`config.mk`:
```
export PLATFORM = asap7
export DESIGN_NAME = rule_conf_bank
export DESIGN_NICKNAME = d
export VERILOG_FILES = /design/src/rtl/rule_conf_pkg.sv /design/src/rtl/rule_conf_decode.sv /design/src/rtl/rule_conf_bank.sv
export SDC_FILE = /design/constraint.sdc
export NUM_CORES = 1
export LEC_CHECK = 0
export ABC_AREA = 1
export CAP_MARGIN = 20
export CORE_UTILIZATION = 65
export CORNER = TC
export CTS_CLUSTER_DIAMETER = 50
export CTS_CLUSTER_SIZE = 8
export DETAILED_ROUTE_END_ITERATION = 10
export DONT_BUFFER_PORTS = 1
export HOLD_SLACK_MARGIN = 15.0
export MAX_ROUTING_LAYER = M5
export PLACE_DENSITY = 0.85
export RECOVER_POWER = 100
export SLEW_MARGIN = 25
export SYNTH_ARGS = -nofsm -noshare
export SYNTH_HDL_FRONTEND = slang
export SYNTH_SLANG_ARGS = --single-unit
```
`constraint.sdc`:
```
# times in ps, capacitances in fF
create_clock -name i_clk -period 1225 [get_ports i_clk]
set_clock_uncertainty 15 [all_clocks]
set_input_delay 122.5 -clock i_clk [delete_from_list [all_inputs] [get_ports i_clk]]
set_output_delay 122.5 -clock i_clk [all_outputs]
set_load 1 [all_outputs]
```
`src/rtl/rule_conf_pkg.sv`:
```
// Shared encodings for the parser rule configuration bank: address layout,
// region codes and the commit state machine states.
package rule_conf_pkg;

    localparam logic [1:0] REG_TOFF = 2'b00;
    localparam logic [1:0] REG_RULE = 2'b01;
    localparam logic [1:0] REG_TYPE = 2'b10;
    localparam logic [1:0] REG_KEY  = 2'b11;

    localparam logic [31:0] CTRL_ADDR = 32'h8000_0000;

    localparam int unsigned CTRL_BIT   = 31;
    localparam int unsigned STAGE_LSB  = 20;
    localparam int unsigned STAGE_W    = 4;
    localparam int unsigned REGION_LSB = 16;
    localparam int unsigned REGION_W   = 2;
    localparam int unsigned IDX_LSB    = 0;
    localparam int unsigned IDX_W      = 6;

    typedef enum logic [1:0] {
        IDLE,
        WAIT,
        APPLY
    } commit_state_e;

    // Number of valid entries addressable in a given region of one stage.
    function automatic int unsigned region_limit(
        input logic [1:0]  region,
        input int unsigned type_num,
        input int unsigned rule_num,
        input int unsigned key_num
    );
        int unsigned lim;
        case (region)
            REG_TOFF: lim = type_num;
            REG_RULE: lim = rule_num;
            REG_TYPE: lim = type_num;
            default:  lim = key_num;
        endcase
        return lim;
    endfunction

endpackage

```
`src/rtl/rule_conf_decode.sv`:
```
// Combinational register-bus address decoder: splits the address into stage,
// region and index, and flags whether the access targets a real register.
module rule_conf_decode
    import rule_conf_pkg::*;
#(
    parameter int unsigned STAGE_NUM     = 3,
    parameter int unsigned TYPE_NUM      = 4,
    parameter int unsigned KEY_FIELD_NUM = 8,
    parameter int unsigned RULE_NUM      = 4
) (
    input  logic [31:0]         addr,
    output logic [STAGE_W-1:0]  stage,
    output logic [REGION_W-1:0] region,
    output logic [IDX_W-1:0]    idx,
    output logic                ctrl_space,
    output logic                ctrl_hit,
    output logic                legal
);

    logic in_range;

    assign stage      = addr[STAGE_LSB +: STAGE_W];
    assign region     = addr[REGION_LSB +: REGION_W];
    assign idx        = addr[IDX_LSB +: IDX_W];
    assign ctrl_space = addr[CTRL_BIT];
    assign ctrl_hit   = (addr == CTRL_ADDR);

    assign in_range = (32'(stage) < STAGE_NUM) &&
                      (32'(idx) < region_limit(region, TYPE_NUM, RULE_NUM, KEY_FIELD_NUM));

    // Only the single control register is legal inside the control space.
    assign legal = ctrl_space ? ctrl_hit : in_range;

endmodule

```
`src/rtl/rule_conf_bank.sv`:
```
// Parser configuration bank: register-bus decode into per-stage type offsets
// (double-buffered, committed when stages are idle), type rules and key offsets.
module rule_conf_bank
    import rule_conf_pkg::*;
#(
    parameter int unsigned STAGE_NUM         = 3,
    parameter int unsigned TYPE_OFFSET_WIDTH = 7,
    parameter int unsigned TYPE_NUM          = 4,
    parameter int unsigned TYPE_WIDTH        = 8,
    parameter int unsigned KEY_OFFSET_WIDTH  = 6,
    parameter int unsigned KEY_FIELD_NUM     = 8,
    parameter int unsigned RULE_NUM          = 4
) (
    input  logic                                                  i_clk,
    input  logic                                                  i_rst_n,
    input  logic                                                  i_rule_wren,
    input  logic                                                  i_rule_rden,
    input  logic [31:0]                                           i_rule_addr,
    input  logic [31:0]                                           i_rule_wdata,
    output logic [31:0]                                           o_rule_rdata,
    output logic                                                  o_rule_rvalid,
    output logic                                                  o_rule_err,
    input  logic [STAGE_NUM-1:0]                                  i_stage_idle,
    output logic                                                  o_commit_busy,
    output logic                                                  o_commit_done,
    output logic [STAGE_NUM-1:0][TYPE_NUM-1:0][TYPE_OFFSET_WIDTH-1:0] o_type_offset,
    output logic [STAGE_NUM-1:0][RULE_NUM-1:0]                    o_typeRule_wren,
    output logic [STAGE_NUM-1:0]                                  o_typeRule_valid,
    output logic [STAGE_NUM-1:0][TYPE_NUM-1:0][TYPE_WIDTH-1:0]    o_typeRule_typeData,
    output logic [STAGE_NUM-1:0][TYPE_NUM-1:0][TYPE_WIDTH-1:0]    o_typeRule_typeMask,
    output logic [STAGE_NUM-1:0][KEY_FIELD_NUM-1:0][KEY_OFFSET_WIDTH-1:0] o_typeRule_keyOffset
);

    logic [STAGE_W-1:0]  stage;
    logic [REGION_W-1:0] region;
    logic [IDX_W-1:0]    idx;
    logic                ctrl_space;
    logic                ctrl_hit;
    logic                legal;
    logic [31:0]         stage_ext;
    logic [31:0]         idx_ext;

    rule_conf_decode #(
        .STAGE_NUM     (STAGE_NUM),
        .TYPE_NUM      (TYPE_NUM),
        .KEY_FIELD_NUM (KEY_FIELD_NUM),
        .RULE_NUM      (RULE_NUM)
    ) u_decode (
        .addr       (i_rule_addr),
        .stage      (stage),
        .region     (region),
        .idx        (idx),
        .ctrl_space (ctrl_space),
        .ctrl_hit   (ctrl_hit),
        .legal      (legal)
    );

    assign stage_ext = 32'(stage);
    assign idx_ext   = 32'(idx);

    // Registers
    logic [STAGE_NUM-1:0][TYPE_NUM-1:0][TYPE_OFFSET_WIDTH-1:0]    shadow_q;
    logic [STAGE_NUM-1:0][TYPE_NUM-1:0][TYPE_OFFSET_WIDTH-1:0]    active_q;
    logic [STAGE_NUM-1:0][RULE_NUM-1:0]                           wren_q;
    logic [STAGE_NUM-1:0]                                         valid_q;
    logic [STAGE_NUM-1:0][TYPE_NUM-1:0][TYPE_WIDTH-1:0]           type_data_q;
    logic [STAGE_NUM-1:0][TYPE_NUM-1:0][TYPE_WIDTH-1:0]           type_mask_q;
    logic [STAGE_NUM-1:0][KEY_FIELD_NUM-1:0][KEY_OFFSET_WIDTH-1:0] key_off_q;
    logic [31:0]                                                  rdata_q;
    logic                                                         rvalid_q;
    logic                                                         err_q;
    commit_state_e                                                state_q, state_d;
    logic [STAGE_NUM-1:0]                                         mask_q, mask_d;

    // Access qualification; a simultaneous write drops the read.
    logic wr_en;
    logic rd_en;
    logic bank_wr;
    logic commit_req;
    logic commit_ok;
    logic err_d;
    logic apply;
    logic unused_wdata;

    assign wr_en      = i_rule_wren;
    assign rd_en      = i_rule_rden & ~i_rule_wren;
    assign bank_wr    = wr_en & legal & ~ctrl_space;
    assign commit_req = wr_en & ctrl_hit;
    assign commit_ok  = commit_req & (state_q == IDLE) & (|i_rule_wdata[STAGE_NUM-1:0]);
    assign err_d      = (wr_en & ~legal) | (commit_req & ~commit_ok) | (rd_en & ~legal);

    assign unused_wdata = ^i_rule_wdata;

    // Commit FSM next-state
    always_comb begin
        state_d = state_q;
        mask_d  = mask_q;
        apply   = 1'b0;
        unique case (state_q)
            IDLE: begin
                if (commit_ok) begin
                    state_d = WAIT;
                    mask_d  = i_rule_wdata[STAGE_NUM-1:0];
                end
            end
            WAIT: begin
                if ((i_stage_idle & mask_q) == mask_q) begin
                    state_d = APPLY;
                end
            end
            APPLY: begin
                apply   = 1'b1;
                state_d = IDLE;
            end
            default: state_d = IDLE;
        endcase
    end

    always_ff @(posedge i_clk or negedge i_rst_n) begin
        if (!i_rst_n) begin
            state_q <= IDLE;
            mask_q  <= '0;
        end else begin
            state_q <= state_d;
            mask_q  <= mask_d;
        end
    end

    // Type offsets: the active copy samples the pre-write shadow on APPLY.
    always_ff @(posedge i_clk or negedge i_rst_n) begin
        if (!i_rst_n) begin
            shadow_q <= '0;
            active_q <= '0;
        end else begin
            for (int unsigned s = 0; s < STAGE_NUM; s++) begin
                for (int unsigned i = 0; i < TYPE_NUM; i++) begin
                    if (bank_wr && region == REG_TOFF && stage_ext == s && idx_ext == i) begin
                        shadow_q[s][i] <= i_rule_wdata[TYPE_OFFSET_WIDTH-1:0];
                    end
                end
                if (apply && mask_q[s]) begin
                    active_q[s] <= shadow_q[s];
                end
            end
        end
    end

    // Rule staging registers
    always_ff @(posedge i_clk or negedge i_rst_n) begin
        if (!i_rst_n) begin
            wren_q      <= '0;
            valid_q     <= '0;
            type_data_q <= '0;
            type_mask_q <= '0;
            key_off_q   <= '0;
        end else begin
            wren_q <= '0;
            for (int unsigned s = 0; s < STAGE_NUM; s++) begin
                if (bank_wr && stage_ext == s) begin
                    for (int unsigned i = 0; i < RULE_NUM; i++) begin
                        if (region == REG_RULE && idx_ext == i) begin
                            valid_q[s]    <= i_rule_wdata[0];
                            wren_q[s][i]  <= 1'b1;
                        end
                    end
                    for (int unsigned i = 0; i < TYPE_NUM; i++) begin
                        if (region == REG_TYPE && idx_ext == i) begin
                            type_data_q[s][i] <= i_rule_wdata[16 +: TYPE_WIDTH];
                            type_mask_q[s][i] <= i_rule_wdata[0 +: TYPE_WIDTH];
                        end
                    end
                    for (int unsigned i = 0; i < KEY_FIELD_NUM; i++) begin
                        if (region == REG_KEY && idx_ext == i) begin
                            key_off_q[s][i] <= i_rule_wdata[0 +: KEY_OFFSET_WIDTH];
                        end
                    end
                end
            end
        end
    end

    // Readback mux
    logic [31:0] rd_val;

    always_comb begin
        rd_val = '0;
        if (ctrl_hit) begin
            rd_val = {(state_q != IDLE), {(31 - STAGE_NUM){1'b0}}, mask_q};
        end else if (legal) begin
            for (int unsigned s = 0; s < STAGE_NUM; s++) begin
                if (stage_ext == s) begin
                    unique case (region)
                        REG_TOFF: begin
                            for (int unsigned i = 0; i < TYPE_NUM; i++) begin
                                if (idx_ext == i) rd_val = 32'(shadow_q[s][i]);
                            end
                        end
                        REG_RULE: rd_val = 32'(valid_q[s]);
                        REG_TYPE: begin
                            for (int unsigned i = 0; i < TYPE_NUM; i++) begin
                                if (idx_ext == i) begin
                                    rd_val[16 +: TYPE_WIDTH] = type_data_q[s][i];
                                    rd_val[0 +: TYPE_WIDTH]  = type_mask_q[s][i];
                                end
                            end
                        end
                        REG_KEY: begin
                            for (int unsigned i = 0; i < KEY_FIELD_NUM; i++) begin
                                if (idx_ext == i) rd_val = 32'(key_off_q[s][i]);
                            end
                        end
                        default: rd_val = '0;
                    endcase
                end
            end
        end
    end

    // Read data holds its value until the next read.
    always_ff @(posedge i_clk or negedge i_rst_n) begin
        if (!i_rst_n) begin
            rdata_q  <= '0;
            rvalid_q <= 1'b0;
            err_q    <= 1'b0;
        end else begin
            if (rd_en) begin
                rdata_q <= rd_val;
            end
            rvalid_q <= rd_en;
            err_q    <= err_d;
        end
    end

    assign o_rule_rdata         = rdata_q;
    assign o_rule_rvalid        = rvalid_q;
    assign o_rule_err           = err_q;
    assign o_commit_busy        = (state_q != IDLE);
    assign o_commit_done        = (state_q == APPLY);
    assign o_type_offset        = active_q;
    assign o_typeRule_wren      = wren_q;
    assign o_typeRule_valid     = valid_q;
    assign o_typeRule_typeData  = type_data_q;
    assign o_typeRule_typeMask  = type_mask_q;
    assign o_typeRule_keyOffset = key_off_q;

endmodule

```
==> results of run 1 <==
==> where the power goes <==
group | leakage (nW) | switching (mW) | total, mW | internal (mW)
registers | 81.0 | 0.000169 | 0.308 | 0.308
clock network | 39.0 | 0.232 | 0.648 | 0.416
logic | 235 | 0.0517 | 0.0627 | 0.0107
total | 355 | 0.284 | 1.02 | 0.735
==> sequential cells by signal, indices dropped and copies added, names as in the netlist, 3 cells and up <==
name	cells
o_typeRule_typeMask	96
o_typeRule_wren	12
o_typeRule_typeData	96
o_typeRule_keyOffset	144
o_type_offset	84
o_typeRule_valid	3
o_rule_rdata	17
mask_q	3
shadow_q	84
==> worst max-delay path, stage by stage <==
cell and delay [ps]:
BUFx2_ASAP7_75t_R 13, BUFx2_ASAP7_75t_R 18, BUFx2_ASAP7_75t_R 156, BUFx2_ASAP7_75t_R 103
BUFx2_ASAP7_75t_R 151, BUFx2_ASAP7_75t_R 114, BUFx2_ASAP7_75t_R 227
==> worst paths after layout <==
check	to	slack, ps	depth (start not counted)
max	o_typeRule_typeData[11]	230	7
min	mask_q[2]	21	1
max reg2reg	o_rule_rdata[1]	706	20
min reg2reg	o_type_offset[83]	50	2
max in group i_clk	o_rule_rdata[1]	251	21
min in group asynchronous	o_type_offset[75]	29	3
==> timing repair <==
| action | in CTS | in global routing |
|---|---|---|
| endpoints found under the hold margin | 86 | 0 |
| hold buffers | 21 | 0 |
| resized for setup | 0 | 0 |
| setup buffers | 0 | 0 |
==> per-layer routing <==
metal | GRT usage, % | up-vias
M1 | - | 10400
M6 | - | 0
M4 | 9.01 | 575
M2 | 42.0 | 17100
M5 | 5.95 | 0
M7 | - | -
M3 | 39.2 | 3983
==> final cells by class <==
class	instances	area share, %
tie	558	5.23
timing repair buffer	59	1.21
tap	236	1.47
clock buffer	80	5.16
sequential	543	44.1
inverter	639	6.03
clock inverter	4	0.225
multi-input combinational	1793	36.6
==> layout by cell type, fill, tap and decap left out, types with 4 or more instances in the layout <==
| cell type | count |
|---|---|
| NOR2x2_ASAP7_75t_R | 5 |
| AND5x1_ASAP7_75t_R | 8 |
| BUFx2_ASAP7_75t_R | 44 |
| AOI221x1_ASAP7_75t_R | 6 |
| AND4x1_ASAP7_75t_R | 7 |
| OAI21x1_ASAP7_75t_R | 87 |
| BUFx8_ASAP7_75t_R | 9 |
| AOI21x1_ASAP7_75t_R | 81 |
| AO221x1_ASAP7_75t_R | 36 |
| AOI22x1_ASAP7_75t_R | 16 |
| OAI22x1_ASAP7_75t_R | 5 |
| AO32x1_ASAP7_75t_R | 32 |
| NOR2x1_ASAP7_75t_R | 595 |
| OA21x2_ASAP7_75t_R | 60 |
| TIEHIx1_ASAP7_75t_R | 543 |
| INVx1_ASAP7_75t_R | 626 |
| BUFx16f_ASAP7_75t_R | 70 |
| AO22x1_ASAP7_75t_R | 11 |
| TIELOx1_ASAP7_75t_R | 15 |
| NAND3x1_ASAP7_75t_R | 6 |
| AND3x1_ASAP7_75t_R | 23 |
| AO21x1_ASAP7_75t_R | 655 |
| OA22x2_ASAP7_75t_R | 4 |
| INVx2_ASAP7_75t_R | 13 |
| NAND2x1_ASAP7_75t_R | 72 |
| DFFASRHQNx1_ASAP7_75t_R | 543 |
| OR3x1_ASAP7_75t_R | 36 |
| AND2x2_ASAP7_75t_R | 32 |
| BUFx3_ASAP7_75t_R | 12 |
| NOR3x1_ASAP7_75t_R | 7 |
==> per-stage QoR <==
| step | power, mW | setup WS, ps |
|---|---|---|
| after floorplan | 0.356 | 692 |
| after global placement | 0.371 | 407 |
| after detailed placement | 0.372 | 397 |
| after CTS | 1.01 | 494 |
| after global routing | 1.04 | 238 |
| final | 1.02 | 230 |
==> cell families (layout without fill, tap and decap cells) <==
group | after synthesis | count (layout)
buffers and inverters | 854 | 782
AOI/OAI and AO/OA | 995 | 995
other | 2 | 558
DFF | 543 | 543
and+or+nand+nor | 798 | 798
==> results.md, run 1 <==
* Share of cells above drive strength 1 at 7.15%
* Layout Cells excl Fill at 3912
* Most instantiated cells after synthesis: 655 x AO21x1_ASAP7_75t_R, 628 x INVx1_ASAP7_75t_R, 591 x NOR2x1_ASAP7_75t_R
* Path type of the worst setup path: in -> async
* Worst Hold Launch: i_rule_wdata[2]
* Type of element capturing the critical path: asynchronous set/reset pin
* Placed instance area at 441 µm²
* # clock sinks at 543
* Post-Place Cells at 3802
* Ports at 542
* Highest signal layer in the routed design: M5
* M4 Routed Length at 2.66 mm
* CTS tree: done
* DRC viols at 0
* Leftover overflow at the end of global routing at 0
* Start of the worst register-to-register path: o_typeRule_typeMask[1]
* Post-synthesis async set-or-reset flop share at 100%
* Max-slew violation count at 570
* Slew at the pin closest to its max-slew limit at 616 ps
* Cell type with the highest aggregate area in the netlist: DFFASRHQNx1_ASAP7_75t_R
* FP Rows at 94
* Sequential element share of the synthesized area at 48.9%
* Top cell type's share of synthesized area at 48.9%
* CP Launch Type: input port
* Vertical extent of the die at 27.5 µm
* Length of routed M3 wiring at 6.00 mm
* Total of max-cap violations at 2
* Sum of routed wire length over all layers at 12.5 mm
* First-pass GRT wire length at 17.7 mm
* CTS Root Cell: BUFx8_ASAP7_75t_R
* Clock period minus final worst setup slack at 995 ps
* Starting density of the core at 65.3%
* HPWL after DPL at 8.86 mm
* Via count of the first global-routing pass at 26900
* Number of buffers created by CTS at 77
* Worst slew margin relative to its limit at -92.5%
* Core Util, Final at 72.3%
* Most numerous cell in the Yosys netlist: AO21x1_ASAP7_75t_R
* Width of the chip at 27.5 µm
* Number of warning messages in the yosys log at 1
* Post-synthesis instance area at 421 µm²
* Average size of a mapped cell at 0.132 µm²
* Setup total negative slack at 0 ps
* Compound-Gate Fraction of Synth Area at 23.4%
* Count of input and output buffers at 0
* M2 wire length at 3.22 mm
* Final period utilization at 81.2%
* Worst hold slack at 20.5 ps
* Count of antenna-violating nets left after detailed routing at 0
* Later-pin clock latency in the skew report at 101 ps
* DRC marker count from the first detailed-route iteration at 1122
* RSZ-0062 raised after global routing: no
* Top flip-flop cell by instance count after synthesis: DFFASRHQNx1_ASAP7_75t_R
* Footprint of the multi-input gates at 171 µm²
* Area share of fa/ha/maj cells after synthesis at 0%
* Via density per instance at 8.19
* Routed vias at 32000
* Layout area overhead at 10.8%
* Total routing usage reported by global routing at 25.4%
* Tightest Hold Check Type: in -> reg
* Ant. Diodes at 0
* FMAX at 1010 MHz
* Leading post-synthesis cells by cell area: DFFASRHQNx1_ASAP7_75t_R 49%, AO21x1_ASAP7_75t_R 14%, NOR2x1_ASAP7_75t_R 12%
* Peak supply drop at 0.00120 V
* Pwr/cell area at 2180 mW/mm²
* CTS max path bufs at 3
* Number of cells produced by synthesis at 3192
* Share of the synthesized netlist area taken by xor and xnor gates at 0%
* Clk slew on worst S/H paths at 10 ps
* Layout net count at 3742
* Area of the core at 646 µm²
* Final hold vios at 0
* Sequential Area at 206 µm²
* Area of the die at 754 µm²
* Violations in the final reports: max-capacitance violations, max-slew violations
* Setup crit start: i_rst_n
* Routability congestion estimate from global placement at 0.767
* Largest net degree at the start of global routing at 182
* Synth Register Bits at 543
* Outcome: complete, but fails checks
* Number of detailed-route iterations in the first pass at 4
* Post-synth cell types at 38
* Arrival time of data at the critical path endpoint at 1101 ps
* CP max FO at 129
* DR WL/cell at 3.21 µm
* Post-route design area at 467 µm²
* Critical Path RT at 1332 ps
* Number of H-tree branching levels at 3
* Main combinational cell family by area after synthesis: compound AO/OA/AOI/OAI gates
* Total of fill cells in the finished design at 3261
* Leakage power at 355 nW
* Simple-gate area share of the yosys netlist at 17.2%
* Final setup violation count at 0
Power figures use the tool's default switching activity.
==> run 2: changes to the inputs <==
CORE_UTILIZATION = 64   (was 65)
PLACE_DENSITY = 0.83   (was 0.85)
clock period = 970 ps   (was 1225 ps; I/O delays follow)
==> results.md, run 2 (same netlist as run 1, synthesis figures left out) <==
* Outcome: complete, but fails checks
* Violations in the final reports: max-capacitance violations, max-slew violations
* Type of element capturing the critical path: asynchronous set/reset pin
* RSZ-0062 raised after global routing: no
* Via density per instance at 8.19
* CTS max path bufs at 3
* Total of max-cap violations at 1
* Number of buffers created by CTS at 77
* Ant. Diodes at 0
* Most common cell after layout, fill and taps aside: AO21x1_ASAP7_75t_R
* Final setup violation count at 0
* Series of cell instances along the critical path: BUFx2, BUFx2, BUFx2, BUFx2, BUFx3
* Largest net degree at the start of global routing at 204
* Critical path's slowest cell: BUFx3_ASAP7_75t_R
* Crit-path max cell delay at 217 ps
* CP Launch Type: input port
* Routability congestion estimate from global placement at 0.749
* DRC viols at 0
* Share of cells above drive strength 1 at 7.71%
* DR WL/cell at 3.20 µm
* Via count of the first global-routing pass at 27700
* Ports at 542
* Layout net count at 3765
* Total routing usage reported by global routing at 25.2%
* Clock period minus final worst setup slack at 755 ps
* Leakage power at 357 nW
* Area of the core at 650 µm²
* CP max FO at 156
* Clk slew on worst S/H paths at 10 ps
* Leftover overflow at the end of global routing at 0
* Sum of routed wire length over all layers at 12.6 mm
* CTS tree: done
* Number of detailed-route iterations in the first pass at 4
* Worst slew margin relative to its limit at -63.6%
* Count of antenna-violating nets left after detailed routing at 0
* Peak supply drop at 0.00141 V
* Final hold vios at 0
* Width of the chip at 27.7 µm
* Count of input and output buffers at 0
* CTS Root Cell: BUFx8_ASAP7_75t_R
* # clock sinks at 543
* HPWL after DPL at 9.08 mm
* Vertical extent of the die at 27.7 µm
* Cell repeated most along the worst path: BUFx2_ASAP7_75t_R
* Arrival time of data at the critical path endpoint at 860 ps
* Number of H-tree branching levels at 3
* First-pass GRT wire length at 17.9 mm
* Core Util, Final at 72.0%
* Final period utilization at 77.9%
* Critical Path RT at 1075 ps
* FP Rows at 94
* Worst hold slack at 19.1 ps
* FMAX at 1320 MHz
* Layout area overhead at 11.0%
* Starting density of the core at 64.9%
* Tightest Hold Check Type: in -> reg
* Commonest cells after routing, fill and taps aside: 655 x AO21x1_ASAP7_75t_R, 625 x INVx1_ASAP7_75t_R, 595 x NOR2x1_ASAP7_75t_R
* Slew at the pin closest to its max-slew limit at 523 ps
* Area of the die at 765 µm²
* Pwr/cell area at 2750 mW/mm²
* Setup total negative slack at 0 ps
* Later-pin clock latency in the skew report at 99 ps
* Path type of the worst setup path: in -> async
* Routed vias at 32200
* DRC marker count from the first detailed-route iteration at 1115
* Flip-flop count of the largest register after layout at 144
* Max-slew violation count at 438
==> run 2: changes by cell type in the layout (fill, tap and decap cells not counted), sizes merged <==
cell	change
INV	-2
BUF	+25
CKINVDC	-2
==> run 2: layer usage <==
layer	GRT usage (%)	routed length (µm)	part of all wire, %
M2	40.2	3140	25
M3	38.7	5970	48
M4	9.91	2700	21
M5	6.59	758	6.0
M6	-	0	0
M7	-	0	0
==> run 2: per-stage QoR <==
step | worst slack, ps | std cells | power (mW) | instance area [µm²]
floorplan | 463 | 3748 | 0.450 | 446
global placement | 255 | 3801 | 0.468 | 440
detailed placement | 250 | 3801 | 0.468 | 440
CTS | 351 | 3928 | 1.28 | 468
global route | 184 | 3933 | 1.31 | 468
finish | 215 | 3933 | 1.29 | 468
==> run 2: path summary, 6_finish.rpt <==
kind	start	endpoint	slack [ps]	cells after the start
setup / recovery	i_rst_n	o_typeRule_typeData[69]	215	5
hold / removal	i_rule_addr[17]	o_typeRule_wren[8]	19	2
hold reg to reg	o_rule_rdata[6]	o_rule_rdata[6]	55	2
min in group asynchronous	i_rst_n	o_typeRule_typeData[19]	19	3
setup reg to reg	o_typeRule_typeMask[1]	o_rule_rdata[1]	466	20
max in group i_clk	i_rule_addr[2]	o_rule_rdata[4]	231	20
==> run 2: critical path, delay by kind of cell <==
family	cells	cell delay [ps]
buf+inv	5	579
==> run 2: final cells by class <==
| cell class | count | area [µm²] |
|---|---|---|
| clock buffers | 82 | 24.7 |
| flip-flops and latches | 543 | 206 |
| multi-input cells | 1793 | 171 |
| repair buffers | 82 | 7.07 |
| fillers | 3198 | 182 |
| well taps | 236 | 6.88 |
| inverters | 639 | 28.2 |
| tie cells | 558 | 24.4 |
==> run 2: power breakdown <==
group          total [mW]  internal (mW)  switching [mW]
Sequential          0.389          0.389        0.000243
Combinational      0.0798         0.0139          0.0658
Clock               0.819          0.535           0.284
Total                1.29          0.937           0.350
==> run 2: what timing repair did <==
item                                   CTS  global route
endpoints found under the hold margin  204             0
gates resized for setup                  0             0
setup buffers                            0             0
hold buffers                            45             0
setup endpoints to repair                0             0
